<file path="config.mk">
export PLATFORM = ihp-sg13g2
export DESIGN_NAME = fft_mag_sqrt_unit
export DESIGN_NICKNAME = d
export VERILOG_FILES = /design/src/rtl/fft_pkg.sv /design/src/rtl/fft_mag_sqrt_unit_isqrt_step.sv /design/src/rtl/fft_mag_sqrt_unit.sv
export SDC_FILE = /design/constraint.sdc
export NUM_CORES = 1
export LEC_CHECK = 0
export ABC_AREA = 1
export BUFFER_PORTS_ARGS = -buffer_cell sg13g2_buf_2
export CAP_MARGIN = 15
export CORE_MARGIN = 35
export CORE_UTILIZATION = 39
export CTS_CLUSTER_SIZE = 7
export DETAILED_ROUTE_END_ITERATION = 16
export PLACE_DENSITY_LB_ADDON = 0.2
export SYNTH_ARGS = -nofsm -noshare
export SYNTH_HDL_FRONTEND = slang
export SYNTH_HIERARCHICAL = 1
export SYNTH_SLANG_ARGS = --single-unit
export TNS_END_PERCENT = 100
</file>
<file path="constraint.sdc">
create_clock -name clk -period 7 [get_ports clk]
set_clock_uncertainty 0.05 [all_clocks]
set_input_delay 0.35 -clock clk [delete_from_list [all_inputs] [get_ports clk]]
set_output_delay 0.35 -clock clk [all_outputs]
set_load 0.02 [all_outputs]
</file>
<file path="src/rtl/fft_pkg.sv">
// fft_pkg: shared state type and width helper for the magnitude square-root unit
package fft_pkg;
  typedef enum logic [1:0] {IDLE, CALC, DONE} sqrt_state_t;
  function automatic int root_w(input int sample_size);
    return sample_size / 2;
  endfunction
endpackage

</file>
<file path="src/rtl/fft_mag_sqrt_unit_isqrt_step.sv">
// isqrt_step: one combinational digit-by-digit square-root iteration
module isqrt_step
  import fft_pkg::*;
#(
  parameter int sample_size = 32,
  localparam int rw = root_w(sample_size)
) (
  input  logic [rw+1:0] rem_in,
  input  logic [rw-1:0] root_in,
  input  logic [1:0]    pair,
  output logic [rw+1:0] rem_out,
  output logic [rw-1:0] root_out
);
  logic [rw+1:0] rem_sh;
  logic [rw+1:0] trial;
  logic          ge;
  always_comb begin
    rem_sh   = {rem_in[rw-1:0], pair};
    trial    = {root_in, 2'b01};
    ge       = rem_sh >= trial;
    rem_out  = ge ? rem_sh - trial : rem_sh;
    root_out = {root_in[rw-2:0], ge};
  end
endmodule

</file>
<file path="src/rtl/fft_mag_sqrt_unit.sv">
// fft_mag_sqrt_unit: iterative floor(sqrt) of every lane of a packed squared-magnitude bus
module fft_mag_sqrt_unit
  import fft_pkg::*;
#(
  parameter int sample_size = 32,
  parameter int buffer_size = 4
) (
  input  logic                               clk,
  input  logic                               reset,
  input  logic [buffer_size*sample_size-1:0] in_mags,
  input  logic                               in_valid,
  output logic                               in_ready,
  output logic [buffer_size*sample_size-1:0] out_mags,
  output logic                               out_valid,
  input  logic                               out_ready,
  output logic                               busy
);
  localparam int rw = root_w(sample_size);
  localparam int bw = buffer_size * sample_size;
  localparam int cw = $clog2(rw + 1);
  localparam int iw = $clog2(buffer_size + 1);
  sqrt_state_t      state_q, state_d;
  logic [bw-1:0]    buf_q, buf_d;
  logic [bw-1:0]    res_q, res_d;
  logic [iw-1:0]    idx_q, idx_d;
  logic [rw+1:0]    rem_q, rem_d;
  logic [rw-1:0]    root_q, root_d;
  logic [cw-1:0]    cnt_q, cnt_d;
  logic             in_ready_q, in_ready_d;
  logic             out_valid_q, out_valid_d;
  logic             busy_q, busy_d;
  logic [sample_size-1:0] lane;
  logic [1:0]       pair;
  logic [rw+1:0]    rem_nx;
  logic [rw-1:0]    root_nx;
  assign lane = buf_q[idx_q*sample_size +: sample_size];
  assign pair = lane[2*cnt_q +: 2];
  isqrt_step #(.sample_size(sample_size)) u_step (
    .rem_in  (rem_q),
    .root_in (root_q),
    .pair    (pair),
    .rem_out (rem_nx),
    .root_out(root_nx)
  );
  always_comb begin
    state_d = state_q;
    buf_d   = buf_q;
    res_d   = res_q;
    idx_d   = idx_q;
    rem_d   = rem_q;
    root_d  = root_q;
    cnt_d   = cnt_q;
    if (state_q == IDLE && in_valid) begin
      buf_d   = in_mags;
      idx_d   = '0;
      rem_d   = '0;
      root_d  = '0;
      cnt_d   = cw'(rw - 1);
      state_d = CALC;
    end else if (state_q == CALC) begin
      rem_d  = rem_nx;
      root_d = root_nx;
      cnt_d  = cnt_q - 1'b1;
      if (cnt_q == '0) begin
        res_d[idx_q*sample_size +: sample_size] = {{(sample_size-rw){1'b0}}, root_nx};
        if (idx_q == iw'(buffer_size - 1)) begin
          state_d = DONE;
        end else begin
          idx_d  = idx_q + 1'b1;
          rem_d  = '0;
          root_d = '0;
          cnt_d  = cw'(rw - 1);
        end
      end
    end else if (state_q == DONE && out_ready) begin
      state_d = IDLE;
    end
    in_ready_d  = state_d == IDLE;
    out_valid_d = state_d == DONE;
    busy_d      = state_d == CALC;
  end
  always_ff @(posedge clk) begin
    if (reset) begin
      state_q     <= IDLE;
      buf_q       <= '0;
      res_q       <= '0;
      idx_q       <= '0;
      rem_q       <= '0;
      root_q      <= '0;
      cnt_q       <= '0;
      in_ready_q  <= 1'b1;
      out_valid_q <= 1'b0;
      busy_q      <= 1'b0;
    end else begin
      state_q     <= state_d;
      buf_q       <= buf_d;
      res_q       <= res_d;
      idx_q       <= idx_d;
      rem_q       <= rem_d;
      root_q      <= root_d;
      cnt_q       <= cnt_d;
      in_ready_q  <= in_ready_d;
      out_valid_q <= out_valid_d;
      busy_q      <= busy_d;
    end
  end
  assign in_ready  = in_ready_q;
  assign out_valid = out_valid_q;
  assign busy      = busy_q;
  assign out_mags  = res_q;
endmodule

</file>
==> impl_metrics.toml, run 1 <==
[timing]
fin_crit_ns = 3.91
relSlewSlack_pct = 82.9
hold_viol_final = 0
finalSetupViolCount = 0
setup_tns_ns = 0
tightest_slew_ns = 0.429
fanout_violations = 0
grt_setup_unrepaired = "false"
slew_viol_final = 0
finalCritPeriodShare_pct = 55.9
holdWs_ns = 0.159
fmax_mhz = 256

[setup_path]
start_kind = "flop"
arrival_ns = 4.02
cpLargestDelayFamily = "simple AND/OR/NAND/NOR gates"
max_stage_delay_ns = 0.29
slowest_stage = "nor2_1"
critPathBufInv = 5
cp_common_cell = "nand2_1"
required_ns = 7.11
path_class = "reg -> reg"
end_kind = "flop"
crit_path_max_fanout = 8

[route]
vias_per_cell = 5.38
wl_per_cell_microns = 28.5
drt_wl_total_microns = 60500
dr.first_iter.drc_count = 533
dr.pass1.iters = 5
drc = 0
ant_nets = 0
via_count = 11400

[placed_design]
placed_area_sq_mm = 0.0263
dp_hpwl_microns = 50200
place_congestion = 0.558
portBuffers = 198

[clock_network]
numCtsBuffers = 43
cts.clk_slew.worst_paths_ns = 0.03
cts_root_buf = "buf_8"
htree_levels = 3
post_cts_resized = 0
postCtsSetupBuffers = 0
numClockSinks = 237
clockBufferDepth = 3
clk_latency_ns = 0.31
cts_tree = "done"
cts_hold_buffers = 0

[global_route]
grtUsagemetal2_pct = 18.8
grt.overflow.total = 0
antenna_found_initial = 0
grt_busiest_layer = "Metal2"
grt_pass1_wl_microns = 88200
use_metal4_pct = 0.177
grt_max_degree = 9
grt_usage_pct = 7.94
grt_pass1_vias = 11800
grt_use_metal3_pct = 13.3

[final_layout]
fin_util_pct = 49.2
postLayoutCellArea_sq_mm = 0.0283
multiInputGateArea_sq_mm = 0.00838
final_nets = 2251
drive_gt1_share_pct = 13.4
antenna_cells = 0
fill_cells = 3496
area_growth_pct = 24.0
ff_latch_area_sq_mm = 0.0116

[die]
coreArea_sq_mm = 0.0576
start_util_pct = 39.7
die_w_microns = 312
taps = 0
die_area_sq_mm = 0.0974
die_y_microns = 312
ios = 263
num_rows = 63

[power_and_ir_drop]
power_density_mw_per_mm2 = 131
power_mw = 3.70
vdd_ir_drop_max_uv = 4810
p_leak_nw = 1950

[run]
maxCapViolations = 0

[synth]
syn-instance-count = 1616
synthesis.area_sq_mm = 0.0228
ys_warn_count = 4
synth.avg_cell_area_sq_um = 14.1

[status]
status = "finished, final reports clean"

[min_path]
min_path_type = "in -> reg"
[power by group]
| group | switching (mW) | internal, mW |
|---|---|---|
| clock | 0.438 | 0.921 |
| combinational | 0.236 | 0.128 |
| sequential | 0.0488 | 1.93 |
[layout make-up]
| type | count | area share [%] |
|---|---|---|
| clock inverters | 1 | 0.0192 |
| flip-flops and latches | 237 | 41.0 |
| inverters | 230 | 4.47 |
| clock buffers | 49 | 7.16 |
| tie cells | 301 | 7.71 |
| multi-input cells | 962 | 29.6 |
| repair buffers | 344 | 10.1 |
[cell usage in the layout (no fill, tap or decap), types with 2 or more instances in the layout]
cell type / instances
a21oi_1: 200
a21oi_2: 12
a221oi_1: 2
a22oi_1: 13
buf_1: 146
buf_16: 40
buf_2: 198
buf_8: 9
dfrbpq_1: 237
inv_1: 226
inv_2: 4
nand2_1: 201
nand2_2: 14
nand2b_1: 17
nand3_1: 72
nor2_1: 150
nor2_2: 6
nor2b_1: 22
nor3_1: 2
nor4_1: 32
o21ai_1: 201
tiehi: 237
tielo: 64
xnor2_1: 12
xor2_1: 2
[worst reg2reg max path, delay by kind of cell (launching register included)]
kind / cells / stage delay (ns)
DFF: 1 / 0.23
buffers and inverters: 5 / 0.89
and+or+nand+nor: 33 / 2.62
[state kept, by name (all words and copies together) (netlist names)]
signal and cells:
rem_q 16, cnt_q 5, root_q 16, in_ready 1
out_valid 1, state_q 2, idx_q 3, out_mags 64
buf_q 128, busy 1
[through the flow]
stage	setup WS [ns]	cells
after floorplan	4.14	1915
after global placement	3.22	2074
after detailed placement	3.18	2074
after CTS	3.16	2124
after global routing	2.55	2124
final	3.09	2124
[final timing paths]
check / start / to / slack, ns / depth (start not counted)
worst min register to register: out_mags[39]$_SDFFE_PP0P_ / out_mags[39]$_SDFFE_PP0P_ / 0.23 / 2
worst max register to register: idx_q[0]$_SDFFE_PP0P_ / rem_q[12]$_SDFFE_PP0P_ / 3.09 / 38
worst max-delay path: idx_q[0]$_SDFFE_PP0P_ / rem_q[12]$_SDFFE_PP0P_ / 3.09 / 38
worst min-delay path: in_mags[24] / buf_q[24]$_SDFFE_PP0P_ / 0.16 / 3
[metal layers]
metal   wire [microns]  up-vias
Metal3           28000      236
Metal1               -     6017
Metal5              27        -
Metal4            1790        7
Metal2           30700     5172
(Power assumes the default switching activity.)
==> inputs of run 2 (changes only) <==
clock period = 3.75 ns   (was 7 ns; I/O delays follow)
==> run 2 against run 1 <==
Final cell count grew 4.8%. Setup slack lost 2.7 ns. Non-clock buffer count is 101 higher. Final area up 5.6%. First-iteration DRC count grew 23%. Clock power up 86%. Largest cell class unchanged. Critical path depth fell by 2. Sequential power is 86% higher. Die area did not move. Core utilization is 2.8 points higher. Sequential cell count unchanged.
==> impl_metrics.toml, run 2 (synthesis gave the netlist of run 1 again) <==
[final_layout]
area_growth_pct = 31.0
largest_reg_flops = 128
top_register = "buf_q"
final_nets = 2352
antenna_cells = 0
drive_gt1_share_pct = 13.4
finalNonFillerCells = 2225
final_cell_mix = "dfrbpq_1 (237), tiehi (237), inv_1 (225), buf_2 (208)"
postLayoutCellArea_sq_mm = 0.0299
fill_cells = 3351
fin_util_pct = 51.9

[placed_design]
dp_slack_ns = 0.297
numPlacedInstances = 2077
portBuffers = 198
placed_area_sq_mm = 0.0263
dp_hpwl_microns = 49400
place_congestion = 0.561

[route]
wl_per_cell_microns = 27.4
vias_per_cell = 5.32
via_count = 11800
dr.first_iter.drc_count = 656
drc = 0
ant_nets = 0
drt_wl_total_microns = 60900
dr.pass1.iters = 4

[power_and_ir_drop]
vdd_ir_drop_max_uv = 9910
power_density_mw_per_mm2 = 233
p_leak_nw = 1890

[clock_network]
cts_root_buf = "buf_8"
htree_levels = 3
clk_latency_ns = 0.31
numCtsBuffers = 43
numClockSinks = 237
cts_tree = "done"
cts.clk_slew.worst_paths_ns = 0.03
clockBufferDepth = 3

[timing]
relSlewSlack_pct = 84.9
fanout_violations = 0
slew_viol_final = 0
holdWs_ns = 0.0214
fmax_mhz = 293
tightest_slew_ns = 0.378
finalCritPeriodShare_pct = 91.0
hold_viol_final = 0
fin_crit_ns = 3.41
final.setup.worst_slack_ns = 0.339
finalSetupViolCount = 0

[global_route]
grt_pass1_wl_microns = 89800
grt_usage_pct = 8.01
grt_max_degree = 9
grt.overflow.total = 0
antenna_found_initial = 0
grt_pass1_vias = 12200

[die]
taps = 0
coreArea_sq_mm = 0.0576
die_w_microns = 312
die_area_sq_mm = 0.0974
start_util_pct = 39.7
ios = 263
die_y_microns = 312
num_rows = 63

[run]
maxCapViolations = 0

[setup_path]
crit_path_max_fanout = 8
start_kind = "flop"
path_class = "reg -> reg"
max_stage_delay_ns = 0.28
required_ns = 3.86
cp_common_cell = "nand2_1"
end_kind = "flop"
slowest_stage = "dfrbpq_1"
reg2reg_slack_ns = 0.34
arrival_ns = 3.52

[status]
status = "finished, final reports clean"

[min_path]
min_path_type = "in -> reg"
run 2: cell types whose count changed in the layout (fill, tap and decap cells not counted):
cell,previous run,this run
buf_1,146,145
inv_2,4,5
nor2_2,6,7
buf_2,198,208
nor2_1,150,149
inv_1,226,225
buf_8,9,10
dlygate4sd3_1,0,91
run 2: area by class of cell:
class	instances	area (sq um)	area share (%)
timing repair buffer	445	4450	14.9
inverter	230	1270	4.23
clock buffer	49	2030	6.77
tie	301	2180	7.30
multi-input combinational	962	8380	28.0
sequential	237	11600	38.8
clock inverter	1	5.44	0.0182
run 2: through the flow:
| stage | setup TNS [ns] | total power [mW] |
|---|---|---|
| after floorplan | 0 | 4.18 |
| after global placement | 0 | 4.37 |
| after detailed placement | 0 | 4.38 |
| after CTS | 0 | 6.98 |
| after global routing | -0.00607 | 7.19 |
| final | 0 | 6.97 |
run 2: layer usage:
layer,track usage [%],wire length (microns),up-vias
Metal5,0,27,-
Metal4,0.172,2100,2
Metal3,13.2,27800,280
Metal2,19.3,31000,5346
Metal1,-,-,6217
run 2: final timing paths:
check | endpoint | depth (start not counted) | start
worst max-delay path | rem_q[14]$_SDFFE_PP0P_ | 36 | idx_q[1]$_SDFFE_PP0P_
worst min-delay path | buf_q[58]$_SDFFE_PP0P_ | 3 | in_mags[58]
worst max register to register | rem_q[14]$_SDFFE_PP0P_ | 36 | idx_q[1]$_SDFFE_PP0P_
worst min register to register | out_mags[34]$_SDFFE_PP0P_ | 2 | out_mags[34]$_SDFFE_PP0P_
run 2: report_power, final:
group	switching (mW)	internal [mW]	total, mW
registers	0.0830	3.60	3.69
logic	0.450	0.295	0.745
clock network	0.814	1.72	2.53
run 2: critical path: cells and delay by family, from the launching register on:
kind | cells | cell delay [ns]
flip-flops | 1 | 0.28
AND/OR/NAND/NOR | 32 | 2.39
buffers and inverters | 4 | 0.52
run 2: what timing repair did:
action                                  CTS  global route
gates resized for setup                   0             7
endpoints found under the hold margin    90             1
endpoints found under the setup margin    0            21
hold buffers                             90             1
setup buffers                             0             7
==> inputs of run 3 (changes only) <==
CAP_MARGIN = 20   (was 15)
CTS_BUF_LIST = sg13g2_buf_4   (was not set)
SYNTH_HIERARCHICAL = not set   (was 1)
==> run 3 against run 2 <==
Critical path depth shrank 2. Sequential power up 2%. Non-clock buffer count is 2 lower. Sequential cell count stayed put. Final area decreased by 5.3%. Largest cell class unchanged.
==> impl_metrics.toml, run 3 <==
[status]
status = "finished, final reports clean"

[timing]
setup_tns_ns = 0
fanout_violations = 0
holdWs_ns = 0.0255
tightest_slew_ns = 0.857
slew_viol_final = 0
grt_setup_unrepaired = "false"
fmax_mhz = 300
finalSetupViolCount = 0
finalCritPeriodShare_pct = 88.8
hold_viol_final = 0
relSlewSlack_pct = 65.8
final.setup.worst_slack_ns = 0.420
fin_crit_ns = 3.33

[clock_network]
numCtsBuffers = 53
clk_latency_ns = 0.39
cts.clk_slew.worst_paths_ns = 0.05
htree_levels = 3
cts_root_buf = "buf_4"
cts_tree = "done"
numClockSinks = 237
clockBufferDepth = 3

[global_route]
grt_use_metal3_pct = 11.6
grt_pass1_wl_microns = 83700
antenna_found_initial = 0
use_metal4_pct = 0
grt_busiest_layer = "Metal2"
grt_pass1_vias = 11200
grt.overflow.total = 0
grtUsagemetal2_pct = 20.3
grt_usage_pct = 7.77
grt_max_degree = 9

[synth]
synth_mux_area_share_pct = 0
yosysTopAreaCell = "dfrbpq_1"
ys_types = 29
synth-compound-area-share_pct = 21.0
yosysMostFrequentCell = "a21oi_1"
synth.area.top_cells = "dfrbpq_1 (53%), a21oi_1 (9.9%), o21ai_1 (8.7%), nand2_1 (5.7%), buf_1 (4.8%)"
synth_ff_type = "dfrbpq_1"
synth.avg_cell_area_sq_um = 14.7
synth_common_cells = "a21oi_1 (241), dfrbpq_1 (237), o21ai_1 (211)"
synth_simple_gate_area_share_pct = 14.2
seq_area_frac_synth_pct = 52.6
synthXorXnorAreaFrac_pct = 0.921
synthesis.area_sq_mm = 0.0221
synth_comb_area_leader = "compound AO/OA/AOI/OAI gates"
syn-instance-count = 1496
synth_seq_cells = 237
synth_top_cell_area_share_pct = 52.6
ys_warn_count = 1

[route]
dr.pass1.iters = 4
dr.first_iter.drc_count = 619
drt_wl_total_microns = 58100
ant_nets = 0
vias_per_cell = 5.26
wl_per_cell_microns = 27.0
drc = 0
via_count = 11300

[die]
die_area_sq_mm = 0.0947
ios = 263
num_rows = 62
die_y_microns = 308
start_util_pct = 39.6
taps = 0
coreArea_sq_mm = 0.0557
die_w_microns = 308

[power_and_ir_drop]
power_density_mw_per_mm2 = 229
p_leak_nw = 1830
power_mw = 6.50
vdd_ir_drop_max_uv = 8870

[setup_path]
required_ns = 3.97
max_stage_delay_ns = 0.27
crit_path_max_fanout = 8
start_kind = "flop"
path_class = "reg -> reg"
critPathBufInv = 6
arrival_ns = 3.55
cpLargestDelayFamily = "simple AND/OR/NAND/NOR gates"
cp_common_cell = "nand2_2"
reg2reg_slack_ns = 0.42
end_kind = "flop"
slowest_stage = "dfrbpq_1"
r2r_cells = 34
path_depth = 34

[placed_design]
numPlacedInstances = 1958
place_congestion = 0.544
dp_slack_ns = 0.406
portBuffers = 198
dp_hpwl_microns = 47500

[final_layout]
drive_gt1_share_pct = 14.0
largest_reg_flops = 128
top_register = "buf_q"
area_growth_pct = 28.5
final_nets = 2259
antenna_cells = 0
final_common_cell = "a21oi_1"
final_cell_mix = "a21oi_1 (241), dfrbpq_1 (237), tiehi (237), o21ai_1 (211), buf_2 (201)"
finalNonFillerCells = 2149

[run]
maxCapViolations = 0

[min_path]
min_path_type = "in -> reg"
hold-path-cell-count = 3
-- run 3: per-stage QoR --
stage | util, % | instance area [sq um]
finish | 50.9 | 28300
global route | 50.9 | 28300
CTS | 50.8 | 28300
detailed placement | 45.9 | 25600
global placement | 45.9 | 25600
floorplan | - | 24200
-- run 3: worst paths after layout --
path | startpoint | end
min reg2reg | buf_q[78]$_SDFFE_PP0P_ | buf_q[78]$_SDFFE_PP0P_
max reg2reg | idx_q[1]$_SDFFE_PP0P_ | rem_q[13]$_SDFFE_PP0P_
max | idx_q[1]$_SDFFE_PP0P_ | rem_q[13]$_SDFFE_PP0P_
min | in_mags[27] | buf_q[27]$_SDFFE_PP0P_
-- run 3: cells by family after synthesis --
kind of cell	after synthesis
flops	237
compound gates	497
xor+xnor	14
buf+inv	349
other cells	2
simple gates	397
-- run 3: worst register-to-register path: cells and delay by family, from the launching register on --
kind	cells	stage delay (ns)
AND/OR/NAND/NOR	25	1.90
buffers and inverters	6	0.77
AO/OA/AOI/OAI	3	0.23
flip-flops	1	0.27
-- run 3: layout make-up --
| cell class | count | area (sq um) |
|---|---|---|
| tie | 301 | 2180 |
| clock inverter | 20 | 112 |
| inverter | 183 | 1020 |
| multi-input combinational | 908 | 7960 |
| clock buffer | 57 | 827 |
| timing repair buffer | 443 | 4640 |
| fill | 3330 | 27300 |
| sequential | 237 | 11600 |
-- run 3: what timing repair did --
| item | CTS | global route |
|---|---|---|
| hold buffers | 110 | 2 |
| endpoints found under the hold margin | 110 | 2 |
| resized for setup | 0 | 1 |
| setup buffers | 0 | 2 |
| endpoints found under the setup margin | 0 | 1 |
-- run 3: where the power goes --
group | internal, mW | switching (mW) | total (mW)
sequential | 3.65 | 0.104 | 3.75
clock | 0.574 | 0.633 | 1.21
combinational | 0.570 | 0.969 | 1.54
total | 4.79 | 1.71 | 6.50
-- run 3: routing by layer --
| metal | vias to the layer above | wire length (microns) |
|---|---|---|
| Metal2 | 5092 | 32600 |
| Metal3 | 204 | 23900 |
| Metal4 | 2 | 1550 |
| Metal1 | 5996 | - |
| Metal5 | - | 35 |
